## config.mk

```make
export PLATFORM = ihp-sg13g2
export DESIGN_NAME = neuron_accumulator
export DESIGN_NICKNAME = d
export VERILOG_FILES = /design/src/rtl/accel_pkg.sv /design/src/rtl/pe_adder_tree.sv /design/src/rtl/neuron_accumulator.sv
export SDC_FILE = /design/constraint.sdc
export NUM_CORES = 1
export LEC_CHECK = 0
export BUFFER_PORTS_ARGS = -buffer_cell sg13g2_buf_2
export CORE_ASPECT_RATIO = 1.4
export CORE_UTILIZATION = 65
export DETAILED_ROUTE_END_ITERATION = 10
export PLACE_DENSITY = 0.88
export REMOVE_ABC_BUFFERS = 1
export SYNTH_ARGS = -nofsm -noshare
export SYNTH_HDL_FRONTEND = slang
export SYNTH_SLANG_ARGS = --single-unit
export TNS_END_PERCENT = 20
```

## constraint.sdc

```tcl
create_clock -name clk -period 3.1 [get_ports clk]
set_clock_uncertainty 0.05 [all_clocks]
set_input_delay 0.465 -clock clk [delete_from_list [all_inputs] [get_ports clk]]
set_output_delay 0.465 -clock clk [all_outputs]
set_load 0.05 [all_outputs]
```

## src/rtl/accel_pkg.sv

```systemverilog
// Shared defaults and helpers for the accelerator datapath.
// Holds the PE/accumulator width defaults, the derived adder-tree depth
// and a generic signed saturation helper.
package accel_pkg;

  localparam int DEF_LANES = 16;
  localparam int DEF_DW    = 16;
  localparam int DEF_AW    = 16;
  localparam int DEF_ACC_W = 24;
  localparam int TREE_LVLS = $clog2(DEF_LANES);

  // Clamp a signed value to the range of an ow-bit signed number.
  function automatic logic signed [63:0] sat_clamp(input logic signed [63:0] v,
                                                   input int unsigned ow);
    logic signed [63:0] hi;
    logic signed [63:0] lo;
    hi = (64'sd1 <<< (ow - 1)) - 64'sd1;
    lo = -hi - 64'sd1;
    if (v > hi)      sat_clamp = hi;
    else if (v < lo) sat_clamp = lo;
    else             sat_clamp = v;
  endfunction

  // True when v does not fit in an ow-bit signed number.
  function automatic logic sat_hit(input logic signed [63:0] v,
                                   input int unsigned ow);
    logic signed [63:0] hi;
    logic signed [63:0] lo;
    hi = (64'sd1 <<< (ow - 1)) - 64'sd1;
    lo = -hi - 64'sd1;
    sat_hit = (v > hi) || (v < lo);
  endfunction

endpackage

```

## src/rtl/pe_adder_tree.sv

```systemverilog
// Pipelined LANES-input signed reduction tree with valid/last sideband.
// Stage 0 captures the products; stages 1..LVLS each add adjacent pairs.
// All stages are held at the final sum width; a level-l value only ever
// needs DW+l bits, so the unused upper/extra entries are constant zero.
// tag marks the youngest valid item as the last group of its neuron; a tag
// that hits the output stage is reflected combinationally on out_last.
module pe_adder_tree
  import accel_pkg::*;
#(
  parameter  int LANES = DEF_LANES,
  parameter  int DW    = DEF_DW,
  localparam int LVLS  = $clog2(LANES),
  localparam int SUM_W = DW + LVLS
) (
  input  logic                    clk,
  input  logic                    rst,
  input  logic                    in_valid,
  input  logic [LANES*DW-1:0]     in_data,
  input  logic                    tag,
  output logic                    out_valid,
  output logic                    out_last,
  output logic signed [SUM_W-1:0] out_sum,
  output logic                    any_valid
);

  logic signed [SUM_W-1:0] data_d [LVLS+1][LANES];
  logic signed [SUM_W-1:0] data_q [LVLS+1][LANES];
  logic [LVLS:0] valid_d, valid_q;
  logic [LVLS:0] last_d, last_q;
  logic [LVLS:0] tag_hit;

  // Datapath: capture products in stage 0, pairwise sums in later stages.
  always_comb begin
    for (int l = 0; l <= LVLS; l++) begin
      for (int i = 0; i < LANES; i++) data_d[l][i] = '0;
    end
    for (int i = 0; i < LANES; i++) begin
      data_d[0][i] = in_valid ? SUM_W'($signed(in_data[i*DW +: DW])) : data_q[0][i];
    end
    for (int l = 1; l <= LVLS; l++) begin
      for (int i = 0; i < (LANES >> l); i++) begin
        data_d[l][i] = data_q[l-1][2*i] + data_q[l-1][2*i+1];
      end
    end
  end

  // Data stages carry no reset; valid bits qualify them.
  always_ff @(posedge clk) begin
    data_q <= data_d;
  end

  // Sideband: shift valid/last, applying a tag to the youngest valid item.
  always_comb begin
    logic seen;
    seen    = 1'b0;
    tag_hit = '0;
    for (int k = 0; k <= LVLS; k++) begin
      tag_hit[k] = tag & valid_q[k] & ~seen;
      seen       = seen | valid_q[k];
    end
    valid_d    = '0;
    last_d     = '0;
    valid_d[0] = in_valid;
    for (int k = 1; k <= LVLS; k++) begin
      valid_d[k] = valid_q[k-1];
      last_d[k]  = valid_q[k-1] & (last_q[k-1] | tag_hit[k-1]);
    end
  end

  // Sideband registers, cleared by reset so in-flight groups are dropped.
  always_ff @(posedge clk) begin
    if (!rst) begin
      valid_q <= '0;
      last_q  <= '0;
    end else begin
      valid_q <= valid_d;
      last_q  <= last_d;
    end
  end

  assign out_valid = valid_q[LVLS];
  assign out_last  = last_q[LVLS] | tag_hit[LVLS];
  assign out_sum   = data_q[LVLS][0];
  assign any_valid = |valid_q;

endmodule

```

## src/rtl/neuron_accumulator.sv

```systemverilog
// Neuron accumulator: reduces each MAC group's PE products, accumulates
// group sums per neuron and writes the saturated result to output BRAM.
// Optional feature macro ACC_RELU_EN: clamp negative results to zero.
//
// Handshakes: add_done/prod_data and neuron_done/out_addr are single-cycle
// valid pulses with no ready (the upstream FSM guarantees spacing);
// wr_en is a one-cycle valid strobe qualifying wr_addr/wr_data, no ready.
module neuron_accumulator
  import accel_pkg::*;
#(
  parameter int LANES = DEF_LANES,
  parameter int DW    = DEF_DW,
  parameter int AW    = DEF_AW,
  parameter int ACC_W = DEF_ACC_W
) (
  input  logic                clk,
  input  logic                rst,
  input  logic [LANES*DW-1:0] prod_data,
  input  logic                add_done,
  input  logic                neuron_done,
  input  logic [AW-1:0]       out_addr,
  output logic                wr_en,
  output logic [AW-1:0]       wr_addr,
  output logic [DW-1:0]       wr_data,
  output logic                busy,
  output logic                ovf,
  output logic                err
);

  localparam int SUM_W = DW + $clog2(LANES);

  logic                    tree_valid, tree_last, tree_any;
  logic signed [SUM_W-1:0] tree_sum;

  logic signed [ACC_W-1:0] acc_d, acc_q;
  logic [AW-1:0]           addr_d, addr_q;
  logic                    wr_en_d, wr_en_q;
  logic [AW-1:0]           wr_addr_d, wr_addr_q;
  logic [DW-1:0]           wr_data_d, wr_data_q;
  logic                    ovf_d, ovf_q;
  logic                    err_d, err_q;

  logic signed [ACC_W:0]   acc_sum;
  logic signed [ACC_W-1:0] acc_sat;
  logic signed [DW-1:0]    out_sat;

  pe_adder_tree #(.LANES(LANES), .DW(DW)) u_tree (
    .clk       (clk),
    .rst       (rst),
    .in_valid  (add_done),
    .in_data   (prod_data),
    .tag       (neuron_done),
    .out_valid (tree_valid),
    .out_last  (tree_last),
    .out_sum   (tree_sum),
    .any_valid (tree_any)
  );

  // Tagging, accumulation with saturation, and write generation.
  always_comb begin
    acc_d     = acc_q;
    addr_d    = addr_q;
    wr_en_d   = 1'b0;
    wr_addr_d = wr_addr_q;
    wr_data_d = wr_data_q;
    ovf_d     = ovf_q;
    err_d     = err_q;

    acc_sum = (ACC_W+1)'(acc_q) + (ACC_W+1)'(ACC_W'(tree_sum));
    acc_sat = ACC_W'(sat_clamp(64'(acc_sum), ACC_W));
    out_sat = DW'(sat_clamp(64'(acc_sat), DW));

    // A completion pulse with nothing in flight cannot be attributed.
    if (neuron_done) begin
      if (tree_any) addr_d = out_addr;
      else          err_d  = 1'b1;
    end

    if (tree_valid) begin
      if (sat_hit(64'(acc_sum), ACC_W)) ovf_d = 1'b1;
      if (tree_last) begin
        acc_d     = '0;
        wr_en_d   = 1'b1;
        wr_addr_d = addr_d;
        if (sat_hit(64'(acc_sat), DW)) ovf_d = 1'b1;
`ifdef ACC_RELU_EN
        wr_data_d = out_sat[DW-1] ? '0 : out_sat;
`else
        wr_data_d = out_sat;
`endif
      end else begin
        acc_d = acc_sat;
      end
    end
  end

  // Control and result registers.
  always_ff @(posedge clk) begin
    if (!rst) begin
      acc_q     <= '0;
      addr_q    <= '0;
      wr_en_q   <= 1'b0;
      wr_addr_q <= '0;
      wr_data_q <= '0;
      ovf_q     <= 1'b0;
      err_q     <= 1'b0;
    end else begin
      acc_q     <= acc_d;
      addr_q    <= addr_d;
      wr_en_q   <= wr_en_d;
      wr_addr_q <= wr_addr_d;
      wr_data_q <= wr_data_d;
      ovf_q     <= ovf_d;
      err_q     <= err_d;
    end
  end

  assign wr_en   = wr_en_q;
  assign wr_addr = wr_addr_q;
  assign wr_data = wr_data_q;
  assign ovf     = ovf_q;
  assign err     = err_q;
  assign busy    = tree_any | wr_en_q;

endmodule

```

## ihp-sg13g2_excerpts/config.mk

```make
# Some lines of ihp-sg13g2/config.mk
# A value set with ?= is a default, which the design's own settings replace.
export DONT_USE_CELLS += \
sg13g2_lgcp_1 \
sg13g2_sighold \
sg13g2_slgcp_1 \
sg13g2_dfrbp_2
export MIN_ROUTING_LAYER    ?= Metal2
export MAX_ROUTING_LAYER    ?= Metal5
```

## ihp-sg13g2_excerpts/tech.lef

```lef
# Some lines of ihp-sg13g2/lef/sg13g2_tech.lef
LAYER Metal2
  TYPE ROUTING ;
  DIRECTION VERTICAL ;
  PITCH 0.48 ;
  WIDTH 0.20 ;
END Metal2
LAYER Metal3
  TYPE ROUTING ;
  DIRECTION HORIZONTAL ;
  PITCH 0.42 ;
  WIDTH 0.20 ;
END Metal3
LAYER Metal4
  TYPE ROUTING ;
  DIRECTION VERTICAL ;
  PITCH 0.48 ;
  WIDTH 0.20 ;
END Metal4
LAYER Metal5
  TYPE ROUTING ;
  DIRECTION HORIZONTAL ;
  PITCH 0.42 ;
  WIDTH 0.20 ;
END Metal5
# Some lines of ihp-sg13g2/lef/sg13g2_stdcell.lef
SITE CoreSite
  CLASS CORE ;
  SIZE 0.48 BY 3.78 ;
END CoreSite
```

## ihp-sg13g2_excerpts/setRC.tcl

```tcl
# Some lines of ihp-sg13g2/setRC.tcl
# kohm/um and pF/um, for estimates until the routed wires are extracted.
set_layer_rc -layer Metal2 -resistance 2.53519E-03 -capacitance 1.69121E-04
set_layer_rc -layer Metal3 -resistance 1.54329E-03 -capacitance 1.82832E-04
set_layer_rc -layer Metal4 -resistance 6.31424E-04 -capacitance 1.66454E-04
set_layer_rc -layer Metal5 -resistance 6.84051E-04 -capacitance 8.57431E-05
set_wire_rc -signal -resistance 2.07259E-03 -capacitance 1.73072E-04
set_wire_rc -clock -resistance 2.48603E-03 -capacitance 1.44812E-04
```

## ihp-sg13g2_excerpts/cells.lib

```liberty
/* Parts of the Liberty data used for synthesis and timing (excerpt, values as in the source). It
   holds, for a selection of cell families, the type with the most total area after synthesis of run
   1. Some cells of the worst setup path after synthesis of run 1 are included. Delay tables are
   given for some arcs of that path, cut to the rows and columns near its slews and loads. Where
   several tables fit an arc's edges, the slowest sets its delay; tables that set no delay on this
   path are left out. Further tables are examples, with their first few index points only. Other
   cells, attributes and tables are omitted. */
/* ihp-sg13g2/lib/sg13g2_stdcell_typ_1p20V_25C.lib */
library (sg13g2_stdcell_typ_1p20V_25C) {
  delay_model : table_lookup;
  capacitive_load_unit (1,pf);
  leakage_power_unit : "1pW";
  time_unit : "1ns";
  voltage_unit : "1V";
  input_threshold_pct_fall : 50;
  input_threshold_pct_rise : 50;
  nom_temperature : 25;
  nom_voltage : 1.2;
  output_threshold_pct_fall : 50;
  output_threshold_pct_rise : 50;
  slew_lower_threshold_pct_fall : 20;
  slew_lower_threshold_pct_rise : 20;
  slew_upper_threshold_pct_fall : 80;
  slew_upper_threshold_pct_rise : 80;
  operating_conditions (sg13g2_stdcell_typ_1p20V_25C) {
    process : 1;
    temperature : 25;
    voltage : 1.2;
  }
  power_lut_template (POWER_7x7ds1) {
    variable_1 : input_transition_time;
    variable_2 : total_output_net_capacitance;
  }
  lu_table_template (TIMING_DELAY_7x7ds1) {
    variable_1 : input_net_transition;
    variable_2 : total_output_net_capacitance;
  }
  power_lut_template (passive_POWER_7x1ds1) {
    variable_1 : input_transition_time;
  }
  cell (sg13g2_a21o_1) {
    area : 12.7008;
    pin (X) {
      direction : "output";
      function : "((A1*A2)+B1)";
      timing () {
        related_pin : "A1";
        timing_sense : positive_unate;
        timing_type : combinational;
        when : "!B1";
        cell_fall (TIMING_DELAY_7x7ds1) {
          index_1 ("0.0186, 0.0966");
          index_2 ("0.001, 0.0234");
          values ( \
            "0.0920313, 0.15567", \
            "0.121914, 0.18623" \
          );
        }
      }
    }
    pin (A1) {
      direction : "input";
      capacitance : 0.00271758;
      rise_capacitance : 0.00270998;
      fall_capacitance : 0.00272519;
    }
    pin (A2) {
      direction : "input";
      capacitance : 0.00280734;
      rise_capacitance : 0.00285139;
      fall_capacitance : 0.00276328;
    }
    pin (B1) {
      direction : "input";
      capacitance : 0.00263163;
      rise_capacitance : 0.00269596;
      fall_capacitance : 0.00256731;
    }
  }
  cell (sg13g2_buf_1) {
    area : 7.2576;
    cell_leakage_power : 110.317;
    pin (X) {
      direction : "output";
      function : "A";
    }
    pin (A) {
      direction : "input";
      capacitance : 0.00226339;
      rise_capacitance : 0.00229273;
      fall_capacitance : 0.00223405;
    }
  }
  cell (sg13g2_dfrbpq_1) {
    area : 48.9888;
    cell_leakage_power : 510.516;
    pin (Q) {
      direction : "output";
      function : "IQ";
      timing () {
        related_pin : "CLK";
        timing_sense : non_unate;
        timing_type : rising_edge;
        cell_rise (TIMING_DELAY_7x7ds1) {
          index_1 ("0.0186, 0.0966");
          index_2 ("0.001, 0.0234");
          values ( \
            "0.156312, 0.221556", \
            "0.193883, 0.259702" \
          );
        }
      }
    }
    pin (CLK) {
      direction : "input";
      capacitance : 0.00276968;
      rise_capacitance : 0.00296935;
      fall_capacitance : 0.00253673;
      internal_power () {
        rise_power (passive_POWER_7x1ds1) {
          index_1 ("0.0186, 0.0966");
          values ( \
            "0.0110468, 0.0106605" \
          );
        }
      }
    }
    pin (D) {
      direction : "input";
      capacitance : 0.00141962;
      rise_capacitance : 0.00140953;
      fall_capacitance : 0.00142972;
    }
    pin (RESET_B) {
      direction : "input";
      capacitance : 0.00508666;
      rise_capacitance : 0.00509659;
      fall_capacitance : 0.00507838;
    }
    ff (IQ,IQN) {
      clear : "RESET_B'";
      clocked_on : "CLK";
      next_state : "D";
    }
  }
  cell (sg13g2_mux2_1) {
    area : 18.144;
    cell_leakage_power : 246.339;
    pin (X) {
      direction : "output";
      function : "(!S*A0)+(S*A1)";
    }
    pin (A0) {
      direction : "input";
      capacitance : 0.00278055;
      rise_capacitance : 0.00282301;
      fall_capacitance : 0.00273808;
    }
    pin (A1) {
      direction : "input";
      capacitance : 0.00288461;
      rise_capacitance : 0.0029269;
      fall_capacitance : 0.00284232;
    }
    pin (S) {
      direction : "input";
      capacitance : 0.00505031;
      rise_capacitance : 0.00509659;
      fall_capacitance : 0.00500403;
    }
  }
  cell (sg13g2_nand3_1) {
    area : 9.072;
    pin (Y) {
      direction : "output";
      function : "!(A*B*C)";
      timing () {
        related_pin : "B";
        timing_sense : negative_unate;
        timing_type : combinational;
        cell_fall (TIMING_DELAY_7x7ds1) {
          index_1 ("0.0186, 0.0966, 0.174");
          index_2 ("0.001, 0.0234");
          values ( \
            "0.0533148, 0.188643", \
            "0.0793009, 0.223065", \
            "0.0964369, 0.254611" \
          );
        }
      }
    }
    pin (A) {
      direction : "input";
      capacitance : 0.00287977;
      rise_capacitance : 0.00291574;
      fall_capacitance : 0.0028438;
    }
    pin (B) {
      direction : "input";
      capacitance : 0.00300949;
      rise_capacitance : 0.00311491;
      fall_capacitance : 0.00290407;
    }
    pin (C) {
      direction : "input";
      capacitance : 0.00297917;
      rise_capacitance : 0.00310025;
      fall_capacitance : 0.00285809;
    }
  }
  cell (sg13g2_nor4_2) {
    area : 21.7728;
    pin (Y) {
      direction : "output";
      function : "!(A+B+C+D)";
      timing () {
        related_pin : "C";
        timing_sense : negative_unate;
        timing_type : combinational;
        cell_rise (TIMING_DELAY_7x7ds1) {
          index_1 ("0.0186, 0.0966");
          index_2 ("0.001, 0.0468");
          values ( \
            "0.0914896, 0.366506", \
            "0.115165, 0.392629" \
          );
        }
      }
    }
    pin (A) {
      direction : "input";
      capacitance : 0.00575888;
      rise_capacitance : 0.00569235;
      fall_capacitance : 0.0058254;
    }
    pin (B) {
      direction : "input";
      capacitance : 0.00571716;
      rise_capacitance : 0.00569981;
      fall_capacitance : 0.0057345;
    }
    pin (C) {
      direction : "input";
      capacitance : 0.00567206;
      rise_capacitance : 0.00570015;
      fall_capacitance : 0.00564397;
    }
    pin (D) {
      direction : "input";
      capacitance : 0.00553397;
      rise_capacitance : 0.00571868;
      fall_capacitance : 0.00534926;
    }
  }
  cell (sg13g2_o21ai_1) {
    area : 9.072;
    cell_leakage_power : 126.64;
    pin (Y) {
      direction : "output";
      function : "!((A1+A2)*B1)";
      timing () {
        related_pin : "A2";
        timing_sense : negative_unate;
        timing_type : combinational;
        cell_fall (TIMING_DELAY_7x7ds1) {
          index_1 ("0.0186, 0.0966");
          index_2 ("0.001, 0.0234");
          values ( \
            "0.0393224, 0.133673", \
            "0.0625656, 0.168741" \
          );
        }
      }
    }
    pin (A1) {
      direction : "input";
      capacitance : 0.00337155;
      rise_capacitance : 0.00346418;
      fall_capacitance : 0.00327892;
    }
    pin (A2) {
      direction : "input";
      capacitance : 0.0033406;
      rise_capacitance : 0.00352754;
      fall_capacitance : 0.00315366;
    }
    pin (B1) {
      direction : "input";
      capacitance : 0.00320963;
      rise_capacitance : 0.00329962;
      fall_capacitance : 0.00311964;
    }
  }
  cell (sg13g2_or3_1) {
    area : 12.7008;
    pin (X) {
      direction : "output";
      function : "(A+B+C)";
      timing () {
        related_pin : "B";
        timing_sense : positive_unate;
        timing_type : combinational;
        cell_fall (TIMING_DELAY_7x7ds1) {
          index_1 ("0.0186, 0.0966");
          index_2 ("0.001, 0.0234");
          values ( \
            "0.128107, 0.203094", \
            "0.156272, 0.231527" \
          );
        }
      }
    }
    pin (A) {
      direction : "input";
      capacitance : 0.00259423;
      rise_capacitance : 0.00260481;
      fall_capacitance : 0.00258366;
    }
    pin (B) {
      direction : "input";
      capacitance : 0.00252763;
      rise_capacitance : 0.00256438;
      fall_capacitance : 0.00249088;
    }
    pin (C) {
      direction : "input";
      capacitance : 0.00240308;
      rise_capacitance : 0.00249939;
      fall_capacitance : 0.00230678;
    }
  }
  cell (sg13g2_xnor2_1) {
    area : 14.5152;
    cell_leakage_power : 194.767;
    pin (Y) {
      direction : "output";
      function : "!(A^B)";
      timing () {
        related_pin : "A";
        timing_sense : positive_unate;
        timing_type : combinational;
        when : "B";
        cell_fall (TIMING_DELAY_7x7ds1) {
          index_1 ("0.0186, 0.0966, 0.174");
          index_2 ("0.001, 0.0234");
          values ( \
            "0.071193, 0.16795", \
            "0.106734, 0.203694", \
            "0.130174, 0.227612" \
          );
        }
      }
      internal_power () {
        related_pin : "B";
        rise_power (POWER_7x7ds1) {
          index_1 ("0.0186, 0.0966, 0.174");
          index_2 ("0.001, 0.0234");
          values ( \
            "0.00795466, 0.0079216", \
            "0.00761747, 0.00777512", \
            "0.00762305, 0.00778906" \
          );
        }
      }
    }
    pin (A) {
      direction : "input";
      capacitance : 0.00562179;
      rise_capacitance : 0.00565498;
      fall_capacitance : 0.0055886;
    }
    pin (B) {
      direction : "input";
      capacitance : 0.00508831;
      rise_capacitance : 0.00510961;
      fall_capacitance : 0.00506701;
    }
  }
}
```

# Word-level counts from Yosys, hierarchy flattened
# Index checks and enable logic that the tools add are counted.
[op_classes]
n_mux = 11
add_sub_neg = 16
n_reduce_logical = 6
order_cmp = 4
bitwise = 27
[ops]
columns = ["cell", "n"]
rows = [
  ["adder 20 bit", 7],
  ["adder 16 x 16 -> 17 bit", 8],
  ["2-to-1 mux 24 bit", 3],
  ["2-to-1 mux 16 bit", 4],
  ["adder 24 x 20 -> 25 bit", 1],
  ["> comparator 25 x 24 -> 1 bit (second input constant)", 1],
  ["< comparator 25 x 24 -> 1 bit (second input constant)", 1],
  ["> comparator 24 x 16 -> 1 bit (second input constant)", 1],
  ["< comparator 24 x 16 -> 1 bit (second input constant)", 1],
  ["bitwise AND 1 bit", 13],
  ["OR 1 bit", 9],
  ["AND reduction 2 bit", 3],
  ["inverter 1 bit", 5],
  ["OR reduction 5 bit", 1],
  ["2-to-1 mux 1 bit", 4],
  ["logical OR 1 bit", 2],
]
[totals]
out_inout_bits = 36
inputBits = 276
register_bits = 641

# Depth between registers and ports, before layout
# Gate-level depths: netlist of run 1.
[depth]
word_depth = 8
mapped_depth = 18

# Modules after synthesis
# Synthesis of run 1 repeated with hierarchy kept, for this count alone.
[hier_totals]
cells_unflattened = 3696
hier_area_um2 = 62314.4
[by_module_without_submodules]
columns = ["mod", "n_inst", "area_per_inst_um2", "seq_area_each_um2", "cells_each"]
rows = [
  ["pe_adder_tree", 1, 52862.8, 26013.1, 3048],
  ["neuron_accumulator", 1, 9451.6, 3674.2, 648],
]

# Worst setup path before layout of run 1
# Ideal clock, no wire load.
[synth_path]
kind = "reg-to-reg"
startpoint = "register acc_q[1]"
endpoint = "register wr_data_q[11], in the netlist wr_data[11]"
arrival_ps = 1954
slack_ps = 973
path_stages_with_launch = 19
path_buffers = 5
period_less_slack_ps = 2127
required_ps = 2927
path_cell_list = "dfrbpq_1 -> buf_8 -> a22oi_1 -> or2_2 -> a221oi_1 -> buf_4 -> o21ai_1 -> buf_4 -> a21o_1 -> buf_2 -> o21ai_1 -> nand3_1 -> xnor2_1 -> or3_1 -> nor4_2 -> nand2b_2 -> buf_8 -> nand2_1 -> a21oi_2"
[synth_via]
elab_chain_cells = 7
elab_cells_between_ends = 9
cone_classes = "add/sub (1); order compare (4); mux (4)"
[synth_rtl]
columns = ["item", "line", "text"]
rows = [
  ["from (decl)", "neuron_accumulator.sv:35", "logic signed [ACC_W-1:0] acc_d, acc_q;"],
  ["from (signal assigned)", "neuron_accumulator.sv:100", "acc_q <= '0;"],
  ["from (signal assigned)", "neuron_accumulator.sv:108", "acc_q <= acc_d;"],
  ["adder 24 x 20 -> 25 bit *", "neuron_accumulator.sv:69", "acc_sum = (ACC_W+1)'(acc_q) + (ACC_W+1)'(ACC_W'(tree_sum));"],
  ["< comparator 25 x 24 -> 1 bit", "accel_pkg.sv:20", "else if (v < lo) sat_clamp = lo;"],
  ["2-to-1 mux 24 bit", "accel_pkg.sv:20", ""],
  ["2-to-1 mux 24 bit *", "accel_pkg.sv:19", "if (v > hi) sat_clamp = hi;"],
  ["< comparator 24 x 16 -> 1 bit", "accel_pkg.sv:20", ""],
  ["2-to-1 mux 16 bit", "accel_pkg.sv:20", ""],
  ["2-to-1 mux 16 bit *", "accel_pkg.sv:19", ""],
  ["to (signal assigned)", "neuron_accumulator.sv:112", "wr_data_q <= wr_data_d;"],
  ["to (decl)", "neuron_accumulator.sv:39", "logic [DW-1:0] wr_data_d, wr_data_q;"],
]
# Mark *: on every way between the ends. The rest lies on a longest branch, timed or not.
# A chain may end at the register's enable or synchronous reset.

# Worst setup path in the final report of run 1
[layout_path]
startpoint = "register acc_q[3]"
endpoint = "register wr_data_q[5], in the netlist wr_data[5]"
# The elaborated chain is that of the path after synthesis.

# Use of the excerpt's cells after synthesis of run 1
[synth_cells_by_type]
columns = ["cell", "n", "total_area_um2"]
rows = [
  ["dfrbpq_1", 608, 29785.2],
  ["xnor2_1", 377, 5472.2],
  ["mux2_1", 222, 4028.0],
  ["o21ai_1", 271, 2458.5],
  ["buf_1", 314, 2278.9],
  ["a21o_1", 75, 952.6],
  ["nand3_1", 65, 589.7],
  ["or3_1", 26, 330.2],
  ["nor4_2", 1, 21.8],
  ["other types (30)", 1621, 15350.8],
  ["all cells", 3580, 61267.8],
]

# Worst setup path after synthesis of run 1, arc by arc
# Ideal clock, no wire load.
[synth_path_start]
kind = "reg-to-reg"
launch_clk_at_ns = 0.0000
[synth_arcs]
columns = ["cell", "arc", "edges", "input_slew_ns", "load_cap_pF", "arc_delay_ns", "out_arrival_ns"]
rows = [
  ["dfrbpq_1", "CLK->Q", "rise->rise", 0.0000, 0.0087, 0.1698, 0.1698],
  ["buf_8", "A->X", "rise->rise", 0.0467, 0.0149, 0.0750, 0.2447],
  ["a22oi_1", "A1->Y", "rise->fall", 0.0224, 0.0051, 0.0634, 0.3082],
  ["or2_2", "B->X", "fall->fall", 0.0591, 0.0085, 0.1450, 0.4532],
  ["a221oi_1", "B2->Y", "fall->rise", 0.0417, 0.0039, 0.1414, 0.5946],
  ["buf_4", "A->X", "rise->rise", 0.1186, 0.0130, 0.1310, 0.7256],
  ["o21ai_1", "A2->Y", "rise->fall", 0.0349, 0.0036, 0.0552, 0.7808],
  ["buf_4", "A->X", "fall->fall", 0.0497, 0.0142, 0.0865, 0.8674],
  ["a21o_1", "A1->X", "fall->fall", 0.0270, 0.0026, 0.0997, 0.9671],
  ["buf_2", "A->X", "fall->fall", 0.0267, 0.0121, 0.0798, 1.0469],
  ["o21ai_1", "B1->Y", "fall->rise", 0.0321, 0.0031, 0.0380, 1.0849],
  ["nand3_1", "B->Y", "rise->fall", 0.0698, 0.0056, 0.0992, 1.1841],
  ["xnor2_1", "A->Y", "fall->fall", 0.0778, 0.0085, 0.1306, 1.3148],
  ["or3_1", "B->X", "fall->fall", 0.0734, 0.0056, 0.1635, 1.4782],
  ["nor4_2", "C->Y", "fall->rise", 0.0425, 0.0052, 0.1242, 1.6024],
  ["nand2b_2", "A_N->Y", "rise->rise", 0.1117, 0.0175, 0.1374, 1.7398],
  ["buf_8", "A->X", "rise->rise", 0.0592, 0.0310, 0.0874, 1.8272],
  ["nand2_1", "B->Y", "rise->fall", 0.0306, 0.0060, 0.0600, 1.8872],
  ["a21oi_2", "A2->Y", "fall->rise", 0.0600, 0.0014, 0.0668, 1.9540],
]
[synth_path_end]
arrival_ns = 1.9540
required_ns = 2.9272
slack_ns = 0.9731

==> results of run 1 <==
[registers in the layout (all words and copies together) (netlist names)]
register,flops
wr_en,1
ovf,1
acc_q,24
wr_addr,16
wr_data,16
u_tree.valid_q,5
err,1
addr_q,16
u_tree.out_sum,20
u_tree.last_q,4
u_tree.data_q,504
[critical path, delay by kind of cell (launching register included)]
family	cells	cell delay (ns)
DFF	1	0.21
buffers and inverters	1	0.21
and+or+nand+nor	5	0.88
AOI/OAI and AO/OA	8	1.28
[final cells by class]
cell class | instances | share of cell area, %
inverters | 113 | 0.880
repair buffers | 405 | 5.03
tie cells | 608 | 6.31
clock buffers | 97 | 6.29
flip-flops and latches | 608 | 42.6
multi-input cells | 2433 | 38.9
[Yosys cell counts (14+ instances only)]
cell      instances
dfrbpq_1        608
xnor2_1         377
buf_1           314
nor2_1          284
nand2_1         275
o21ai_1         271
mux2_1          222
xor2_1          149
a21oi_1         137
inv_1           113
nor3_1           98
and2_1           92
a21o_1           75
a22oi_1          71
or2_1            67
nand3_1          65
buf_2            60
a221oi_1         44
buf_4            37
nand4_1          32
or3_1            26
a21oi_2          23
and3_1           22
nand2b_1         19
nor2b_1          19
nor4_1           18
nand3b_1         17
buf_8            14
[cell families after synthesis]
group | Yosys count | synth area share (%)
AO/OA/AOI/OAI | 622 | 10.5
buffers and inverters | 538 | 7.03
multiplexers | 223 | 6.61
other | 1 | 0.0118
flip-flops | 608 | 48.6
XOR/XNOR | 526 | 12.5
AND/OR/NAND/NOR | 1062 | 14.8
[report_power, final]
part / internal, mW / switching, mW
combinational: 3.37 / 3.57
clock: 4.54 / 2.25
sequential: 13.4 / 1.37
[routing by layer]
layer	up-vias	global-route usage, %	part of all wire [%]	wire length [um]
Metal2	10200	29.8	57	58000
Metal3	605	15.4	38	38800
Metal5	-	0	0.091	92
Metal4	4	0.637	4.7	4770
Metal1	13100	-	-	-
[per-stage QoR]
stage               utilization [%]  hold WS (ns)
floorplan                         -         0.197
global placement               70.4         0.205
detailed placement             70.4         0.215
CTS                            75.1         0.175
global route                   75.1         0.170
finish                         75.1         0.224
[worst max-delay path by stage]
stage / slack, ns / from / end / cells after the start
after floorplan: 0.58 / acc_q[1]$_SDFFE_PN0P_ / wr_data[14]$_SDFFE_PN0P_ / 13
after global placement: 0.47 / acc_q[3]$_SDFFE_PN0P_ / wr_data[1]$_SDFFE_PN0P_ / 14
after detailed placement: 0.40 / acc_q[3]$_SDFFE_PN0P_ / wr_data[5]$_SDFFE_PN0P_ / 14
after CTS: 0.36 / acc_q[3]$_SDFFE_PN0P_ / wr_data[5]$_SDFFE_PN0P_ / 14
after global routing: 0.1 / u_tree.out_sum[3]$_DFF_P_ / wr_data[1]$_SDFFE_PN0P_ / 14
final: 0.34 / acc_q[3]$_SDFFE_PN0P_ / wr_data[5]$_SDFFE_PN0P_ / 14
==> key figures, run 1 <==
Status
  • Status: finished with violations
  • Failing checks: fanout limit

STA
  • Max Fclk: 0.362 GHz
  • Slew Limit Fails: 0
  • Fin crit share: roughly 89%
  • Fin crit period: around 2.8 ns
  • RSZ-0062 raised after global routing: false
  • Worst-margin pin slew: ~0.56 ns
  • Setup ws final: 0.340 ns
  • Final hold violation count: 0
  • Max-slew headroom: 77.6%
  • Setup violators final: 0
  • Max-fanout violation count: 1
  • Final TNS setup: 0 ns

GRT
  • Total GRT Usage: 11.1%
  • Largest net degree at the start of global routing: 17
  • Gr ovfl total: 0
  • First-pass GRT wire length: 157 mm
  • Vias in the first global route: approximately 23000
  • Initial antenna violation count: 0

Routing
  • Final ANT Viol Nets: 0
  • Wire length per cell: between 20 and 25 um
  • Detailed Route WL: between 100 and 150 mm
  • DR pass1 iterations: 5
  • Via density: 5.60
  • DR vias: 23900
  • DR iter-0 viols: about 1500
  • Final routed DRC violation total: 0

Finish
  • Share of cells above drive strength 1: approximately a tenth
  • Finished Layout Cells: between 4000 and 5000
  • Most frequent cells in the layout: dfrbpq_1, tiehi, xnor2_1, buf_2, nor2_1
  • Finished Cell Area: 0.0699 mm2
  • Number of nets in the layout: around 4500
  • Filler cell count: between 3000 and 4000
  • Reg area: between 0.02 and 0.03 mm2
  • Area Growth Syn to Fin: 14.1%
  • ANT cells: 0
  • Multi-input combinational cell area: around 0.027 mm2

Place
  • Port bufs: around 310
  • RD Place Congestion: around 0.54
  • Post-DP HPWL: 78.9 mm
  • Placed Cells: approximately 4200
  • Place WS: about 0.40 ns
  • Placed Area: 0.0655 mm2

Setup path
  • Reg2reg end: wr_data[5]$_SDFFE_PN0P_
  • R2R depth: 14
  • CP max stage cell: o21ai_1
  • Crit path required time: around 3.3 ns
  • R2R Path Start: acc_q[3]$_SDFFE_PN0P_
  • Max Fanout on Critical Path: 8
  • Critical Path End Type: flop
  • Arr. time, crit path: between 2 and 3 ns
  • Reg2Reg Setup Slack: approximately 0.34 ns
  • Critical Path Max Stage Delay: around 0.3 ns
  • Startpoint types: flop
  • CP Class: flop to flop
  • Worst path cell trace: or2_1, o21ai_1, a221oi_1, o21ai_1, a21oi_2, o21ai_1, nand3b_1, a22oi_1, nand3_1, nor2_2, a21oi_2, nor2_2, buf_1, a21oi_2

Clock tree
  • Clock Path Buffers: 3
  • Reg clk slew, reported paths: 0.02 ns
  • CTS Buf Count: 93
  • Root Buffer: buf_16
  • Postcts setup bufs: 0
  • Worst-skew pair later-pin latency: 0.33 ns
  • Clock net sink count: a little over 600
  • Post-CTS resize count: 0
  • # hold bufs at CTS: 0
  • H-tree lvl count: 4
  • TritonCTS clock tree: built

Power and ir drop
  • VDD IR-drop max: 8.93 mV
  • Power Total: between 20 and 30 mW
  • Cell Pwr Density: about 410 mW/mm2
  • P_leak: around 2000 nW

Logic synthesis
  • Area contributors post-synth: dfrbpq_1, xnor2_1, mux2_1, o21ai_1, buf_1
  • Mapped cell area: between 0.06 and 0.07 mm2
  • Ys Warns: 1
  • Synthesized flop and latch total: approximately 610
  • Post-synth top area cell: dfrbpq_1
  • Cell count after synthesis: 3580
  • Netlist cell types: 39
  • Top_reg_cell synth: dfrbpq_1
  • Share of the synthesized area in the top cell type: about half
  • Sequential-to-total area share from yosys stat: 48.6%
  • Avg Cell Area, Syn: 17.1 um2

Die
  • Num ports: about 310
  • Die height: approximately 400 um
  • Core footprint: just over 0.09 mm2
  • Initial Utilization: ~66%
  • N_taps: 0
  • Cell Rows: 95
  • Die footprint: about 0.12 mm2
  • Die Wd: between 200 and 300 um

Worst hold path
  • Hold Path Depth: 1
  • Hold WC Path Type: flop to flop
  • Min-Delay Startpoint: u_tree.data_q[1220]$_DFF_P_
  • Worst Hold End: u_tree.data_q[920]$_DFF_P_

Job
  • Max Cap Viol: 0
Note: power is estimated with default switching activity, not from simulation.
==> run 2, diff against run 1 <==
- REMOVE_ABC_BUFFERS: 1 -> not set
==> run 2 against run 1 <==
Net effect: the run still ends with fanout limit unresolved; die area is the same; sequential share of layout area is essentially flat; worst setup slack improved by 0.043 ns; critical path depth stayed put; clock-buffer cell count did not move; worst hold slack improved by 0.0017 ns; largest power group unchanged; highest routed layer unchanged.
==> key figures, run 2 (same netlist as run 1, synthesis figures left out) <==
Status
  • Status: finished with violations
  • Failing checks: fanout limit

Finish
  • Most frequent cells in the layout: dfrbpq_1, tiehi, xnor2_1, buf_2, nor2_1
  • Number of nets in the layout: 4538 (unchanged)
  • Multi-input combinational cell area: 0.0272 mm2 (unchanged)
  • Biggest register: u_tree.data_q
  • Max reg flops: 504 (unchanged)
  • Filler cell count: 3891 (+2.9%)
  • ANT cells: 0 (unchanged)
  • Share of cells above drive strength 1: 10.6% (-0.023 points)
  • Reg area: 0.0298 mm2 (unchanged)
  • Area Growth Syn to Fin: 14.1% (about the same)

Clock tree
  • Postcts setup bufs: 0 (unchanged)
  • # hold bufs at CTS: 0 (unchanged)
  • Clock Path Buffers: 3 (unchanged)
  • Reg clk slew, reported paths: 0.02 ns (about the same)
  • Root Buffer: buf_16
  • Clock net sink count: 608 (unchanged)
  • Post-CTS resize count: 0 (unchanged)
  • H-tree lvl count: 4 (unchanged)
  • CTS Buf Count: 93 (unchanged)
  • Worst-skew pair later-pin latency: 0.33 ns (about the same)
  • TritonCTS clock tree: built

Setup path
  • Crit path required time: 3.24 ns (about the same)
  • R2R depth: 14 (unchanged)
  • R2R Path Start: acc_q[3]$_SDFFE_PN0P_
  • CP Class: flop to flop
  • Reg2reg end: wr_data[3]$_SDFFE_PN0P_
  • Largest delay share family, worst path: compound AO/OA/AOI/OAI gates
  • Worst path cell trace: or2_1, o21ai_1, a221oi_1, o21ai_1, a21oi_2, o21ai_1, nand3b_1, a22oi_1, nand3_1, nor2_2, a21oi_2, nor2_2, buf_1, a21oi_2
  • Reg2Reg Setup Slack: 0.38 ns (+0.04 ns)
  • Critical Path End Type: flop
  • Buf+Inv Stages, Crit Path: 1 (unchanged)
  • Critical path depth: 14 (unchanged)
  • Arr. time, crit path: 2.86 ns (-0.05 ns)
  • CP max stage cell: o21ai_1
  • Startpoint types: flop
  • Critical Path Max Stage Delay: 0.28 ns (-0.02 ns)
  • Max Fanout on Critical Path: 8 (unchanged)

Routing
  • Wire length per cell: 23.1 um (-3.3%)
  • DR vias: 23800 (-0.43%)
  • Metal2 WL: 56.6 mm (-2.4%)
  • Detailed Route WL: 98.3 mm (-3.3%)
  • DR pass1 iterations: 5 (unchanged)
  • DR WL Metal4: 3.76 mm (-21%)
  • Via density: 5.58 (-0.43%)
  • Final routed DRC violation total: 0 (unchanged)
  • Final ANT Viol Nets: 0 (unchanged)
  • DR iter-0 viols: 1474 (-1.5%)
  • Metal3 wire length: 37.9 mm (-2.2%)

STA
  • Hold WS: 0.225 ns (+0.00171 ns)
  • Max Fclk: 0.368 GHz (+1.6%)
  • Final hold violation count: 0 (unchanged)
  • Max-slew headroom: 78.8% (+1.2 points)
  • Setup violators final: 0 (unchanged)
  • Final TNS setup: 0 ns (unchanged)
  • Slew Limit Fails: 0 (unchanged)
  • Worst-margin pin slew: 0.531 ns (-0.0313 ns)
  • Fin crit period: 2.72 ns (-0.0427 ns)
  • Max-fanout violation count: 1 (unchanged)
  • Fin crit share: 87.7% (-1.4 points)
  • RSZ-0062 raised after global routing: false

Power and ir drop
  • Clock share of power: 23.8% (about the same)
  • Switching part of the total power: 25.2% (+0.036 points)
  • Cell Pwr Density: 408 mW/mm2 (about the same)
  • Int Power: 21.3 mW (about the same)
  • Gate power share: 24.2% (about the same)
  • VDD IR-drop max: 8.72 mV (-2.4%)
  • Flop pwr share: 51.9% (about the same)
  • P_leak: 1930 nW (-0.88%)
  • NetSw: 7.19 mW (+0.16%)

Die
  • Die footprint: 0.117 mm2 (unchanged)
  • N_taps: 0 (unchanged)
  • Num ports: 312 (unchanged)
  • Initial Utilization: 65.8% (unchanged)
  • Die height: 398 um (unchanged)
  • Cell Rows: 95 (unchanged)
  • Die Wd: 294 um (unchanged)
  • Core footprint: 0.0931 mm2 (unchanged)

Worst hold path
  • Hold WC Path Type: flop to flop
  • Hold Path Depth: 2 (+1)
  • Worst Hold End: u_tree.last_q[2]$_SDFF_PN0_
  • Min-Delay Startpoint: u_tree.last_q[1]$_SDFF_PN0_

GRT
  • First-pass GRT wire length: 155 mm (-1.7%)
  • Vias in the first global route: 23600 (+1.0%)
  • Gr ovfl total: 0 (unchanged)
  • Total GRT Usage: 10.8% (-0.31 points)
  • Initial antenna violation count: 0 (unchanged)
  • Largest net degree at the start of global routing: 17 (unchanged)

Place
  • Post-DP HPWL: 76.2 mm (-3.4%)
  • Port bufs: 311 (unchanged)
  • RD Place Congestion: 0.550 (+1.8%)

Job
  • Max Cap Viol: 0 (unchanged)
[run 2: layer usage]
metal | global-route usage, % | up-vias | part of all wire [%]
Metal5 | 0 | - | 0.0020
Metal3 | 15.2 | 629 | 39
Metal1 | - | 13000 | -
Metal4 | 0.431 | 2 | 3.8
Metal2 | 28.9 | 10100 | 58
[run 2: worst max-delay path by stage]
stage                              start                        to  slack [ns]
2_1_floorplan      acc_q[1]$_SDFFE_PN0P_  wr_data[11]$_SDFFE_PN0P_        0.97
3_3_place_gp       acc_q[3]$_SDFFE_PN0P_   wr_data[6]$_SDFFE_PN0P_        0.56
3_5_place_dp       acc_q[3]$_SDFFE_PN0P_   wr_data[3]$_SDFFE_PN0P_        0.46
4_1_cts            acc_q[3]$_SDFFE_PN0P_   wr_data[3]$_SDFFE_PN0P_        0.44
5_1_grt        u_tree.out_sum[2]$_DFF_P_   wr_data[3]$_SDFFE_PN0P_        0.19
6_report           acc_q[3]$_SDFFE_PN0P_   wr_data[3]$_SDFFE_PN0P_        0.38
[run 2: cell type report]
| type | instances | share of cell area (%) |
|---|---|---|
| Clock buffer | 97 | 6.29 |
| Inverter | 113 | 0.880 |
| Multi-Input combinational cell | 2433 | 38.9 |
| Sequential cell | 608 | 42.6 |
| Tie cell | 608 | 6.31 |
| Timing Repair Buffer | 405 | 5.02 |
[run 2: worst reg2reg max path: cells and delay by family (launching register included)]
family	cells	stage delay (ns)
AO/OA/AOI/OAI	8	1.27
buffers and inverters	1	0.25
AND/OR/NAND/NOR	5	0.79
flip-flops	1	0.23
[run 2: power by group through the flow]
stage | Combinational [mW] | Sequential, mW | Clock [mW]
2_1_floorplan | 6.49 | 14.0 | 0
3_3_place_gp | 6.68 | 14.8 | 0
3_5_place_dp | 6.88 | 14.9 | 0
4_1_cts | 6.97 | 14.8 | 6.87
5_1_grt | 7.76 | 15.0 | 7.14
6_report | 6.92 | 14.8 | 6.80
[run 2: through the flow]
stage	cells	instance area [um2]	utilization, %	power, mW	setup WS [ns]
final	4264	69900	75.1	28.5	0.383
after global routing	4264	69900	75.1	29.9	0.186
after CTS	4264	69900	75.1	28.7	0.438
after detailed placement	4167	65500	70.4	21.7	0.456
after global placement	4167	65500	70.4	21.5	0.560
after floorplan	4187	65700	-	20.5	0.973
==> run 3, diff against run 2 <==
- SYNTH_HIERARCHICAL: not set -> 1
==> run 3 against run 2 <==
Net effect: the run still ends with fanout limit unresolved; die area up 1.5%; wire length rose by 3.4%; clock-buffer cell count stayed put; core utilization decreased by 0.30 points; area after synthesis increased by 1.7%; clock power barely moved; cell area up 1.4%; power is 2.2% higher; critical path type unchanged.
==> key figures, run 3 <==
GRT
  • Vias in the first global route: 24700 (+4.4%)
  • Gr ovfl total: 0 (unchanged)
  • First-pass GRT wire length: 160 mm (+3.8%)
  • Total GRT Usage: 11.1% (+0.26 points)
  • Initial antenna violation count: 3 (+3)
  • Largest net degree at the start of global routing: 17 (unchanged)

Die
  • Num ports: 312 (unchanged)
  • N_taps: 0 (unchanged)
  • Cell Rows: 96 (+1.1%)
  • Die height: 401 um (+0.78%)
  • Initial Utilization: 65.8% (about the same)
  • Core footprint: 0.0948 mm2 (+1.8%)
  • Die footprint: 0.119 mm2 (+1.5%)
  • Die Wd: 297 um (+0.75%)

Logic synthesis
  • Area contributors post-synth: dfrbpq_1, xnor2_1, mux2_1, buf_1, xor2_1
  • Ys Warns: 4 (+3)
  • Avg Cell Area, Syn: 16.9 um2 (-1.5%)
  • XOR/XNOR Fraction of Synth Area: 12.2% (-0.30 points)
  • Mux contribution to synthesized area: 7.14% (+0.53 points)
  • Cell count after synthesis: 3696 (+3.2%)
  • Sequential-to-total area share from yosys stat: 47.6% (-0.97 points)
  • Share of the synthesized area in the top cell type: 47.6% (-0.97 points)
  • Post-synth top area cell: dfrbpq_1
  • Most instantiated cells after synthesis: dfrbpq_1, buf_1, xnor2_1
  • Largest family of logic cells by synthesized area: simple AND/OR/NAND/NOR gates
  • Synthesized flop and latch total: 606 (-0.33%)
  • Compound-cell area share of the yosys netlist: 10.0% (-0.46 points)
  • Netlist cell types: 39 (unchanged)
  • Top-count cell post-synth: dfrbpq_1
  • Simple-Gate Fraction of Synth Area: 16.0% (+1.2 points)
  • Mapped cell area: 0.0623 mm2 (+1.7%)
  • Top_reg_cell synth: dfrbpq_1

Setup path
  • R2R depth: 12 (-2)
  • Reg2Reg Setup Slack: 0.36 ns (-0.03 ns)
  • Worst path cell trace: xnor2_1, nor3_1, nand3_1, a221oi_1, o21ai_1, buf_1, nand4_1, nand3b_1, nor4_2, a22oi_1, buf_1, a22oi_1
  • CP Launch Point: acc_q[9]$_SDFFE_PN0P_
  • CP Class: flop to flop
  • R2R Path Start: acc_q[9]$_SDFFE_PN0P_
  • Critical Path End Type: flop
  • CP max stage cell: a221oi_1
  • Critical Path Max Stage Delay: 0.43 ns (+0.15 ns)
  • Reg2reg end: wr_data[3]$_SDFFE_PN0P_
  • Arr. time, crit path: 2.89 ns (+0.03 ns)
  • Max Fanout on Critical Path: 8 (unchanged)
  • Crit path required time: 3.24 ns (about the same)
  • Startpoint types: flop

Worst hold path
  • Hold Path Depth: 2 (unchanged)
  • Min-Delay Startpoint: u_tree/last_q[2]$_SDFF_PN0_
  • Hold WC Path Type: flop to flop
  • Worst Hold End: u_tree/last_q[3]$_SDFF_PN0_

Finish
  • Most frequent cells in the layout: dfrbpq_1, tiehi, xnor2_1, buf_2, nor2_1
  • Area Growth Syn to Fin: 13.7%
  • Max reg flops: 502 (-0.40%)
  • Filler cell count: 3887 (-0.10%)
  • Biggest register: u_tree/data_q
  • Number of nets in the layout: 4614 (+1.7%)
  • Share of cells above drive strength 1: 10.3% (-0.30 points)

Routing
  • Final ANT Viol Nets: 0 (unchanged)
  • DR vias: 25000 (+5.1%)
  • Via density: 5.76 (+3.2%)
  • Highest metal used: Metal5
  • Detailed Route WL: 102 mm (+3.4%)
  • DR iter-0 viols: 1580 (+7.2%)
  • DR WL Metal4: 4.35 mm (+16%)
  • Wire length per cell: 23.4 um (+1.5%)
  • Final routed DRC violation total: 0 (unchanged)
  • Metal3 wire length: 39.3 mm (+3.5%)
  • Metal2 WL: 58.0 mm (+2.4%)
  • DR pass1 iterations: 5 (unchanged)

Place
  • Port bufs: 311 (unchanged)
  • Post-DP HPWL: 78.0 mm (+2.4%)
  • Place WS: 0.417 ns (-0.0392 ns)
  • RD Place Congestion: 0.546 (-0.80%)

STA
  • Max Fclk: 0.365 GHz (-0.91%)
  • RSZ-0062 raised after global routing: false
  • Max-fanout violation count: 1 (unchanged)
  • Worst-margin pin slew: 0.459 ns (-0.0723 ns)
  • Final TNS setup: 0 ns (unchanged)
  • Max-slew headroom: 81.7% (+2.9 points)
  • Final hold violation count: 0 (unchanged)
  • Setup violators final: 0 (unchanged)
  • Slew Limit Fails: 0 (unchanged)
  • Fin crit period: 2.74 ns (+0.0251 ns)
  • Fin crit share: 88.5% (+0.81 points)
  • Setup ws final: 0.358 ns (-0.0251 ns)

Clock tree
  • Clock Path Buffers: 3 (unchanged)
  • TritonCTS clock tree: built
  • # hold bufs at CTS: 0 (unchanged)
  • Worst-skew pair later-pin latency: 0.33 ns (about the same)
  • Reg clk slew, reported paths: 0.02 ns (about the same)
  • Post-CTS resize count: 0 (unchanged)
  • Clock net sink count: 606 (-0.33%)
  • Postcts setup bufs: 0 (unchanged)
  • CTS Buf Count: 93 (unchanged)
  • Root Buffer: buf_16
  • H-tree lvl count: 4 (unchanged)

Power and ir drop
  • P_leak: 2000 nW (+3.5%)
  • VDD IR-drop max: 7.24 mV (-17%)
  • Cell Pwr Density: 411 mW/mm2 (+0.79%)

Status
  • Status: finished with violations
  • Failing checks: fanout limit

Job
  • Max Cap Viol: 0 (unchanged)
[run 3: power breakdown]
part / internal, mW / switching [mW] / total, mW
Sequential: 13.4 / 1.44 / 14.8
Clock: 4.54 / 2.26 / 6.80
Combinational: 3.51 / 4.01 / 7.52
Total: 21.4 / 7.70 / 29.2
[run 3: kinds of logic after synthesis]
kind of cell    Yosys count
xor+xnor                522
simple gates           1142
buf+inv                 571
other cells               2
compound gates          608
flops                   606
mux                     245
[run 3: final cells by class]
type	instances	area (um2)	share of cell area, %
repair buffers	404	3520	4.96
clock buffers	97	4400	6.21
clock inverters	1	7.26	0.0102
diodes	1	5.44	0.00768
tie cells	606	4400	6.21
flip-flops and latches	606	29700	41.9
multi-input cells	2517	28300	39.9
inverters	110	599	0.845
[run 3: stage by stage]
step	utilization, %	std cells	hold slack, ns	cell area, um2	power (mW)
floorplan	-	4300	0.202	66700	21.1
global placement	70.1	4243	0.214	66500	22.1
detailed placement	70.1	4243	0.215	66500	22.3
CTS	74.8	4341	0.195	70900	29.2
global route	74.8	4341	0.184	70900	30.6
finish	74.8	4342	0.221	70900	29.2
[run 3: how the worst max path moves through the flow]
stage	slack [ns]	cells past startpoint	to
after detailed placement	0.42	12	wr_data[3]$_SDFFE_PN0P_
after global routing	0.07	12	wr_data[1]$_SDFFE_PN0P_
after floorplan	1.08	17	u_tree/data_q[1215]$_DFF_P_
after global placement	0.52	12	wr_data[0]$_SDFFE_PN0P_
final	0.36	12	wr_data[3]$_SDFFE_PN0P_
after CTS	0.41	12	wr_data[3]$_SDFFE_PN0P_
[run 3: metal layers]
layer   vias up  GRT usage, %
Metal1    13400             -
Metal2    10900          30.3
Metal3      721          15.4
Metal4        4         0.310
Metal5        -             0
[run 3: critical path, delay by kind of cell (launching register included)]
| kind | cells | cell delay, ns |
|---|---|---|
| AOI/OAI and AO/OA | 4 | 1.08 |
| xor gates and xnor gates | 1 | 0.21 |
| buffers and inverters | 2 | 0.36 |
| DFF | 1 | 0.22 |
| and+or+nand+nor | 5 | 0.68 |
